File: config.mk
export PLATFORM = ihp-sg13g2
export DESIGN_NAME = uart_tx_buffered
export DESIGN_NICKNAME = d
export VERILOG_FILES = /design/src/rtl/uart_pkg.sv /design/src/rtl/uart_sync_fifo.sv /design/src/rtl/uart_tx_buffered.sv
export SDC_FILE = /design/constraint.sdc
export NUM_CORES = 1
export LEC_CHECK = 0
export BUFFER_PORTS_ARGS = -buffer_cell sg13g2_buf_4
export CAP_MARGIN = 20
export CORE_ASPECT_RATIO = 1.5
export CORE_UTILIZATION = 66
export DETAILED_ROUTE_END_ITERATION = 12
export HOLD_SLACK_MARGIN = 0.1
export PLACE_DENSITY = 0.86
export REMOVE_ABC_BUFFERS = 1
export SLEW_MARGIN = 10
export SYNTH_ARGS = -nofsm -noshare
export SYNTH_HDL_FRONTEND = slang
export SYNTH_SLANG_ARGS = --single-unit
File: constraint.sdc
create_clock -name clk -period 3.72 [get_ports clk]
set_input_delay 0.186 -clock clk [delete_from_list [all_inputs] [get_ports clk]]
set_output_delay 0.186 -clock clk [all_outputs]
set_load 0.02 [all_outputs]
File: src/rtl/uart_pkg.sv
// ---------------------------------------------------------------------------
// uart_pkg
// Shared definitions for the buffered UART transmitter:
//   - parity mode constants (PAR_NONE / PAR_ODD / PAR_EVEN)
//   - transmit FSM state type
//   - baud_div(): clock cycles per bit, integer-truncated
// ---------------------------------------------------------------------------
package uart_pkg;

   localparam int unsigned PAR_NONE = 0;
   localparam int unsigned PAR_ODD  = 1;
   localparam int unsigned PAR_EVEN = 2;

   typedef enum logic [2:0] {
      ST_IDLE,
      ST_START,
      ST_DATA,
      ST_PARITY,
      ST_STOP
   } tx_state_t;

   function automatic int unsigned baud_div(input int unsigned clk_freq,
                                            input int unsigned baud);
      return clk_freq / baud;
   endfunction

endpackage

File: src/rtl/uart_sync_fifo.sv
// ---------------------------------------------------------------------------
// uart_sync_fifo
// Single-clock FIFO holding bytes queued for transmission.
// Ports:
//   clk, rst   clock, synchronous active-low reset (clears pointers/count)
//   i_push     write i_wdata (ignored when full)
//   i_wdata    write data
//   i_pop      advance read pointer (ignored when empty)
//   o_rdata    head entry (valid when !o_empty)
//   o_full     DEPTH entries held
//   o_empty    no entries held
//   o_count    occupancy, 0..DEPTH
// DEPTH must be a power of two so the pointers wrap naturally.
// ---------------------------------------------------------------------------
module uart_sync_fifo #(
   parameter int unsigned WIDTH = 8,
   parameter int unsigned DEPTH = 16
) (
   input  logic                       clk,
   input  logic                       rst,
   input  logic                       i_push,
   input  logic [WIDTH-1:0]           i_wdata,
   input  logic                       i_pop,
   output logic [WIDTH-1:0]           o_rdata,
   output logic                       o_full,
   output logic                       o_empty,
   output logic [$clog2(DEPTH):0]     o_count
);

   localparam int unsigned AW = $clog2(DEPTH);

   logic [WIDTH-1:0] r_mem [DEPTH];
   logic [AW-1:0]    r_wr_ptr;
   logic [AW-1:0]    r_rd_ptr;
   logic [AW:0]      r_count;
   logic             w_push;
   logic             w_pop;

   assign o_full  = (r_count == (AW+1)'(DEPTH));
   assign o_empty = (r_count == '0);
   assign o_count = r_count;
   assign o_rdata = r_mem[r_rd_ptr];

   assign w_push  = i_push && !o_full;
   assign w_pop   = i_pop && !o_empty;

   // Storage carries no reset so it can map onto RAM.
   always_ff @(posedge clk) begin
      if (w_push) begin
         r_mem[r_wr_ptr] <= i_wdata;
      end
   end

   always_ff @(posedge clk) begin
      if (!rst) begin
         r_wr_ptr <= '0;
         r_rd_ptr <= '0;
         r_count  <= '0;
      end else begin
         if (w_push) begin
            r_wr_ptr <= r_wr_ptr + AW'(1);
         end
         if (w_pop) begin
            r_rd_ptr <= r_rd_ptr + AW'(1);
         end
         case ({w_push, w_pop})
            2'b10:   r_count <= r_count + (AW+1)'(1);
            2'b01:   r_count <= r_count - (AW+1)'(1);
            default: r_count <= r_count;
         endcase
      end
   end

endmodule

File: src/rtl/uart_tx_buffered.sv
// ---------------------------------------------------------------------------
// uart_tx_buffered
// Buffered UART transmitter. Bytes enter a FIFO through a valid/ready
// handshake and are sent as start, data (LSB first), optional parity and
// stop bits. Frames go out back-to-back while the FIFO holds data.
// Ports:
//   clk         system clock
//   rst         synchronous reset, active-low
//   s_data      byte to transmit
//   s_valid     s_data valid
//   s_ready     FIFO can accept (== !full)
//   Tx          serial line, idles high, registered
//   busy        frame in progress or FIFO non-empty, registered
//   fifo_count  FIFO occupancy
// ---------------------------------------------------------------------------
module uart_tx_buffered
   import uart_pkg::*;
#(
   parameter int unsigned CLK_FREQ   = 100000000,
   parameter int unsigned Baud       = 9600,
   parameter int unsigned DataBits   = 8,
   parameter int unsigned StopBits   = 2,
   parameter int unsigned Parity     = 2,
   parameter int unsigned FIFO_DEPTH = 16
) (
   input  logic                          clk,
   input  logic                          rst,
   input  logic [DataBits-1:0]           s_data,
   input  logic                          s_valid,
   output logic                          s_ready,
   output logic                          Tx,
   output logic                          busy,
   output logic [$clog2(FIFO_DEPTH):0]   fifo_count
);

   localparam int unsigned DIV = baud_div(CLK_FREQ, Baud);
   localparam int unsigned CW  = $clog2(DIV);

   localparam logic [CW-1:0] BAUD_LAST = CW'(DIV - 1);
   localparam logic [2:0]    BIT_LAST  = 3'(DataBits - 1);
   localparam logic          STOP_LAST = 1'(StopBits - 1);

   tx_state_t               r_state;
   tx_state_t               w_state_next;
   logic [CW-1:0]           r_baud;
   logic [DataBits-1:0]     r_shift;
   logic                    r_par;
   logic [2:0]              r_bit_idx;
   logic                    r_stop_idx;
   logic                    r_tx;
   logic                    r_busy;

   logic                    w_tick;
   logic                    w_pop;
   logic                    w_tx_next;
   logic                    w_full;
   logic                    w_empty;
   logic [DataBits-1:0]     w_rdata;
   logic                    w_par_calc;

   uart_sync_fifo #(
      .WIDTH (DataBits),
      .DEPTH (FIFO_DEPTH)
   ) u_fifo (
      .clk     (clk),
      .rst     (rst),
      .i_push  (s_valid && s_ready),
      .i_wdata (s_data),
      .i_pop   (w_pop),
      .o_rdata (w_rdata),
      .o_full  (w_full),
      .o_empty (w_empty),
      .o_count (fifo_count)
   );

   assign s_ready    = !w_full;
   assign Tx         = r_tx;
   assign busy       = r_busy;
   assign w_tick     = (r_baud == BAUD_LAST);
   assign w_par_calc = (Parity == PAR_EVEN) ? (^w_rdata) : ~(^w_rdata);

   always_ff @(posedge clk) begin
      if (!rst) begin
         r_state <= ST_IDLE;
      end else begin
         r_state <= w_state_next;
      end
   end

   // Line level follows the current state; it is registered, so Tx trails
   // the state by one cycle uniformly and every bit still lasts DIV cycles.
   always_comb begin
      w_state_next = r_state;
      w_pop        = 1'b0;
      w_tx_next    = 1'b1;
      case (r_state)
         ST_IDLE: begin
            w_tx_next = 1'b1;
            if (!w_empty) begin
               w_pop        = 1'b1;
               w_state_next = ST_START;
            end
         end
         ST_START: begin
            w_tx_next = 1'b0;
            if (w_tick) begin
               w_state_next = ST_DATA;
            end
         end
         ST_DATA: begin
            w_tx_next = r_shift[0];
            if (w_tick && (r_bit_idx == BIT_LAST)) begin
               w_state_next = (Parity == PAR_NONE) ? ST_STOP : ST_PARITY;
            end
         end
         ST_PARITY: begin
            w_tx_next = r_par;
            if (w_tick) begin
               w_state_next = ST_STOP;
            end
         end
         ST_STOP: begin
            w_tx_next = 1'b1;
            if (w_tick && (r_stop_idx == STOP_LAST)) begin
               // Chain straight into the next start bit when data is waiting.
               if (!w_empty) begin
                  w_pop        = 1'b1;
                  w_state_next = ST_START;
               end else begin
                  w_state_next = ST_IDLE;
               end
            end
         end
         default: begin
            w_state_next = ST_IDLE;
         end
      endcase
   end

   always_ff @(posedge clk) begin
      if (!rst) begin
         r_baud     <= '0;
         r_shift    <= '0;
         r_par      <= 1'b0;
         r_bit_idx  <= '0;
         r_stop_idx <= 1'b0;
         r_tx       <= 1'b1;
         r_busy     <= 1'b0;
      end else begin
         r_tx   <= w_tx_next;
         r_busy <= (r_state != ST_IDLE) || !w_empty;
         if (w_pop) begin
            r_shift    <= w_rdata;
            r_par      <= w_par_calc;
            r_baud     <= '0;
            r_bit_idx  <= '0;
            r_stop_idx <= 1'b0;
         end else if (r_state == ST_IDLE) begin
            r_baud <= '0;
         end else begin
            r_baud <= w_tick ? '0 : r_baud + CW'(1);
            if (w_tick && (r_state == ST_DATA)) begin
               r_shift   <= r_shift >> 1;
               r_bit_idx <= r_bit_idx + 3'd1;
            end
            if (w_tick && (r_state == ST_STOP)) begin
               r_stop_idx <= ~r_stop_idx;
            end
         end
      end
   end

endmodule

Word level (Yosys, flattened, before mapping)
Memory sizes are Yosys's and may differ from the RTL's. A register that Yosys moved wholly into a read port is not among the register bits.
Index checks and enable logic that the tools add are counted.
{"block": "totals", "ff_bits": 45, "ramBits": 128, "in_bits": 11, "wordCells": 77, "n_memories": 1}
{"name": "u_fifo.r_mem", "depth": 16, "word_bits": 8, "rd": 1, "rd_clocked_by_memory_dff": 1, "wr": 1, "line": "uart_sync_fifo.sv:32", "source": "logic [WIDTH-1:0] r_mem [DEPTH];"}
{"block": "classes", "n_addsub": 6, "n_eq_ne": 15, "mux": 19, "bitwise_logic": 3, "n_reduce_logical": 22}
{"op": "$mux 8", "count": 3}
{"op": "$mux 3", "count": 5}
{"op": "$pmux 3 s5", "count": 1}
{"op": "$add 14x1->14 const B", "count": 1}
{"op": "$eq 14x14->1 const B", "count": 1}
{"op": "$ne 2x2->1 const B", "count": 5}
{"op": "$pmux 5 s2", "count": 1}
{"op": "$add 4x1->4 const B", "count": 2}
{"op": "$mux 4", "count": 2}
{"op": "$reduce_xor 8->1", "count": 1}
{"op": "$logic_and 1x1->1", "count": 7}
{"op": "$eq 3x2->1 const B", "count": 2}
{"op": "$eq 3x3->1 const B", "count": 2}
{"op": "$reduce_and 2->1", "count": 3}
{"op": "$add 5x1->5 const B", "count": 1}
{"op": "$eq 5x5->1 const B", "count": 1}
{"op": "$logic_not 5->1", "count": 1}
{"op": "$mux 1", "count": 5}
{"op": "$reduce_and 5->1", "count": 1}
{"op": "$sub 5x1->5 const B", "count": 1}
{"op": "$reduce_bool 2->1", "count": 2}
{"op": "$reduce_or 4->1", "count": 1}
{"op": "$add 3x1->3 const B", "count": 1}
{"op": "$eq 3x1->1 const B", "count": 1}
{"op": "other kinds (11)", "count": 14}

Depth between registers and ports, before layout
{"block": "logic_depth", "ltp_word": 7, "mapped_depth": 10, "ltp_nobuf": 7}

Cells and area by module
A second synthesis with hierarchy kept.
{"block": "hier_totals", "hier_cells": 665, "hier_area_um2": 15537.8}
{"mod": "uart_sync_fifo", "n_inst": 1, "cells_each": 486, "area_each_um2": 12525.9}
{"mod": "uart_tx_buffered", "n_inst": 1, "cells_each": 179, "area_each_um2": 3011.9}

Worst setup path after synthesis
Ideal clock, no wire load.
{"block": "synth_timing", "kind": "reg2reg", "from": "register u_fifo.r_count[0], in the netlist u_fifo.o_count[0]", "to": "memory u_fifo.r_mem[15][2]", "setup_ps": 122, "t_arrival_ps": 1323, "setup_slack_ps": 2274, "stages_incl_launch_ff": 10, "n_path_buf": 3, "cell_sequence": "dfrbpq_1 -> buf_2 -> nor4_2 -> nand2_1 -> and2_1 -> buf_4 -> nand3_1 -> or2_1 -> buf_4 -> mux2_1"}
{"block": "synth_via", "elab_chain_len": 6}
{"item": "from (decl)", "line": "uart_sync_fifo.sv:35", "source": "logic [AW:0] r_count;"}
{"item": "from (signal assigned)", "line": "uart_sync_fifo.sv:67", "source": "2'b10: r_count <= r_count + (AW+1)'(1);"}
{"item": "from (signal assigned)", "line": "uart_sync_fifo.sv:68", "source": "2'b01: r_count <= r_count - (AW+1)'(1);"}
{"item": "from (signal assigned)", "line": "uart_sync_fifo.sv:69", "source": "default: r_count <= r_count;"}
{"item": "$eq 5x5->1 *", "line": "uart_sync_fifo.sv:39", "source": "assign o_full = (r_count == (AW+1)'(DEPTH));"}
{"item": "$logic_not 1->1 *", "line": "uart_tx_buffered.sv:76", "source": "assign s_ready = !w_full;"}
{"item": "named net s_ready", "line": "uart_tx_buffered.sv:30", "source": "output logic s_ready,"}
{"item": "$logic_and 1x1->1", "line": "uart_tx_buffered.sv:67", "source": ".i_push (s_valid && s_ready),"}
{"item": "$logic_and 1x1->1 *", "line": "uart_sync_fifo.sv:44", "source": "assign w_push = i_push && !o_full;"}
{"item": "$mux 1 *", "line": "uart_sync_fifo.sv:49", "source": "if (w_push) begin"}
{"item": "$mux 1 (not written as such) *", "line": "uart_sync_fifo.sv:50", "source": "r_mem[r_wr_ptr] <= i_wdata;"}
{"item": "to (decl)", "line": "uart_sync_fifo.sv:32"}
The timed path passes the listed nets; every way through them passes the cells marked *.

==> impl_table.tex <==
\begin{tabular}{lr}
\hline
Metric & Value \\
\hline
\multicolumn{2}{l}{\textbf{Power}} \\
\quad Reported leakage power & 404 nW \\
\quad Power per unit of standard cell area & around 320 mW/mm\^{}2 \\
\quad Worst voltage drop across the vdd grid & 3.35 mV \\
\multicolumn{2}{l}{\textbf{Die}} \\
\quad Die width & 159 um \\
\quad Number of top-level pins & 19 \\
\quad Area of the die & around 0.035 mm\^{}2 \\
\quad Vertical extent of the die & 222 um \\
\quad Row count & 48 \\
\quad Initial core utilization & 0.681 \\
\quad Core footprint & 0.0225 mm\^{}2 \\
\quad Well-tap cell count & 0 \\
\multicolumn{2}{l}{\textbf{Synth}} \\
\quad Mapped Avg Cell Area & about 24 um\^{}2 \\
\quad Sequential fraction of the synthesis area & 0.566 \\
\quad Cell type with the highest aggregate area in the netlist & dfrbpq\_1 \\
\quad XOR/XNOR share of the synthesized area & 0.0341 \\
\quad Number of storage elements in the synthesis netlist & around 180 \\
\quad Number of warnings printed during yosys synthesis & 1 \\
\quad Area share of the leading cell type in the synthesized netlist & 0.566 \\
\quad Mux contribution to synthesized area & 0.241 \\
\quad Number of distinct standard cells referenced by the synthesized netlist & 34 \\
\quad Dominant combinational cell family by area after synthesis & multiplexers \\
\quad Most used flip-flop cell after synthesis & dfrbpq\_1 \\
\quad Area fraction in compound gates after synthesis & 0.0272 \\
\quad Gate count after technology mapping & about 650 \\
\quad Simple logic cell fraction of the synthesized area & 0.0888 \\
\quad Total standard cell area after synthesis & approximately 0.015 mm\^{}2 \\
\quad Synth top area cells & dfrbpq\_1 (57\%), mux2\_1 (16\%), mux4\_1 (8.0\%) \\
\multicolumn{2}{l}{\textbf{Timing}} \\
\quad Final min period & $\sim$2100 ps \\
\quad Measured slew at the worst slew-check pin & $\sim$660 ps \\
\quad Pins Over Slew Limit & 0 \\
\quad Fin Clk Skew & between 5 and 6 ps \\
\quad Total negative slack for setup checks & 0 ps \\
\quad Hold violation total from the final report & 0 \\
\quad Final critical-path share of the clock period & 0.575 \\
\quad Final setup slack of the worst path & 1580 ps \\
\quad Relative slew margins & 0.736 \\
\quad Pins over their fanout limit & 1 \\
\quad Setup repair after global routing missed its margin & false \\
\quad Timing-limited maximum frequency & 468 MHz \\
\quad Final setup viols & 0 \\
\multicolumn{2}{l}{\textbf{Clock tree}} \\
\quad Number of H-tree levels & 5 \\
\quad Postcts setup bufs & 0 \\
\quad Post\_cts resized & 0 \\
\quad Clock sink total & 177 \\
\quad Clock Latency Late Sink & $\sim$370 ps \\
\quad Clock Tree Root & buf\_8 \\
\quad Reg clk slew, reported paths & 30 ps \\
\quad CTS Buffer Depth & 3 \\
\quad Clock tree from TritonCTS & done \\
\quad Clock buffer count from CTS & slightly below 50 \\
\multicolumn{2}{l}{\textbf{Route}} \\
\quad WL per Instance & approximately 29 um \\
\quad Vias & roughly 5,400 \\
\quad Remaining antenna violation count after routing & 0 \\
\quad DRC violation count after routing & 0 \\
\quad Violation count after the first detailed-route iteration & between 200 and 300 \\
\quad Post-detailed-routing wire length & about 25,000 um \\
\quad Number of detailed-route iterations in the first pass & 4 \\
\quad Via-to-Cell Ratio & about 6 \\
\multicolumn{2}{l}{\textbf{Final layout}} \\
\quad Count of nets after finishing & 881 \\
\quad Number of antenna diodes & 0 \\
\quad Count of fill cells added during filler insertion & between 700 and 800 \\
\quad Ratio of cells with drive above 1 in the final layout & 0.0861 \\
\quad Fin cells & between 800 and 900 \\
\quad Synth-to-layout area growth & 19.0\% \\
\quad FF+latch area & 0.00867 mm\^{}2 \\
\quad Multi-input logic area & 0.00599 mm\^{}2 \\
\quad Commonest cells after routing, fill and taps aside & dfrbpq\_1 (177), tiehi (177), mux2\_1 (136) \\
\multicolumn{2}{l}{\textbf{Global routing}} \\
\quad Wire length of the first global-routing pass & approximately 40,000 um \\
\quad Largest net degree at the start of global routing & 17 \\
\quad Antenna violations before repair & 0 \\
\quad Via count of the first global-routing pass & about 5,700 \\
\quad Total global-route track usage & 0.0990 \\
\quad Remaining Overflow, GRT & 0 \\
\multicolumn{2}{l}{\textbf{Worst setup path}} \\
\quad Critical path class & flop to flop \\
\quad Worst-path fanout max & 7 \\
\quad Signal arrival time at the worst endpoint & 2380 ps \\
\quad Nature of the critical path endpoint & flop \\
\quad Startpoint type of the worst setup path & flop \\
\quad Crit path required time & 3960 ps \\
\multicolumn{2}{l}{\textbf{Worst hold path}} \\
\quad Worst min path class & input port to flop \\
\multicolumn{2}{l}{\textbf{Placement}} \\
\quad Count of buffers from port buffering & 18 \\
\quad HPWL after DPL & $\sim$18,000 um \\
\quad Number of placed instances with taps included & about 800 \\
\quad Placement Setup Slack & between 1500 and 2000 ps \\
\quad RD Place Congestion & about 0.47 \\
\multicolumn{2}{l}{\textbf{Outcome}} \\
\quad Failing checks & fanout limit \\
\quad Result of the run & finished with violations \\
\multicolumn{2}{l}{\textbf{Job}} \\
\quad Max capacitance violation total & 0 \\
\hline
\end{tabular}
-- through the flow --
stage          power [mW]  hold slack (ps)   util  area, um^2
5_1_grt              5.98              125  0.811       18200
6_report             5.80              138  0.811       18200
3_5_place_dp         3.89              296  0.735       16500
3_3_place_gp         3.85              287  0.735       16500
2_1_floorplan        3.65              265      -       16000
4_1_cts              5.80              117  0.811       18200
-- worst max-delay path: stages (launching register included) --
cell,delay [ps]
dfrbpq_1,330
buf_1,320
buf_1,370
mux4_1,320
a22oi_1,110
nand2_1,120
xnor2_1,130
xnor2_1,110
xnor2_1,100
o21ai_1,90
-- metal layers --
metal	part of all wire	wire, um	vias up	GRT usage
Metal3	0.36	9100	148	0.125
Metal4	0.040	1010	0	0.00599
Metal2	0.60	15300	2537	0.288
Metal5	0	0	-	0
Metal1	-	-	2749	-
-- layout make-up --
type                            instances  area share
Multi-Input combinational cell        395       0.328
Sequential cell                       177       0.476
Tie cell                              177      0.0705
Clock inverter                         15     0.00448
Timing Repair Buffer                   61      0.0354
Inverter                                9     0.00269
Clock buffer                           49      0.0825
-- flip-flops by register name, indices dropped and copies added (netlist names), 3 cells and up, named ones only --
| name | flops |
|---|---|
| u_fifo.r_mem | 128 |
| r_baud | 14 |
| r_shift | 8 |
| u_fifo.o_count | 5 |
| u_fifo.r_rd_ptr | 4 |
| u_fifo.r_wr_ptr | 4 |
| r_bit_idx | 3 |
| r_state | 3 |
-- what timing repair did --
item	CTS	global route
hold buffers	8	0
setup endpoints to repair	0	0
hold endpoints to repair	24	0
-- power by group --
| part | switching [mW] | total (mW) | internal, mW |
|---|---|---|---|
| Combinational | 0.448 | 0.879 | 0.431 |
| Clock | 0.614 | 1.90 | 1.29 |
| Sequential | 0.119 | 3.02 | 2.90 |
-- cells in the mapped netlist, types with 7 or more instances --
cell / count
nand3_1: 15
xor2_1: 15
buf_4: 13
nand2b_1: 7
nor3_1: 8
a21oi_1: 12
mux2_1: 136
inv_1: 9
a22oi_1: 17
nand2_1: 32
nor2b_1: 7
buf_1: 34
nor2_1: 48
xnor2_1: 21
buf_2: 15
and2_1: 7
mux4_1: 32
dfrbpq_1: 177
-- logic make-up after synthesis --
logic type | count (synthesis)
flops | 177
mux | 168
simple gates | 152
buf+inv | 72
compound gates | 39
xor+xnor | 36
other cells | 1
-- worst paths after layout --
check                             start                 to  slack [ps]  cells after the start
worst max-delay path               flop              r_par        1580                      9
worst min-delay path            s_valid  u_fifo.o_count[1]         140                      4
worst max register to register     flop              r_par        1580                      9
worst min register to register    r_par              r_par         310                      2
(Power assumes the default switching activity.)
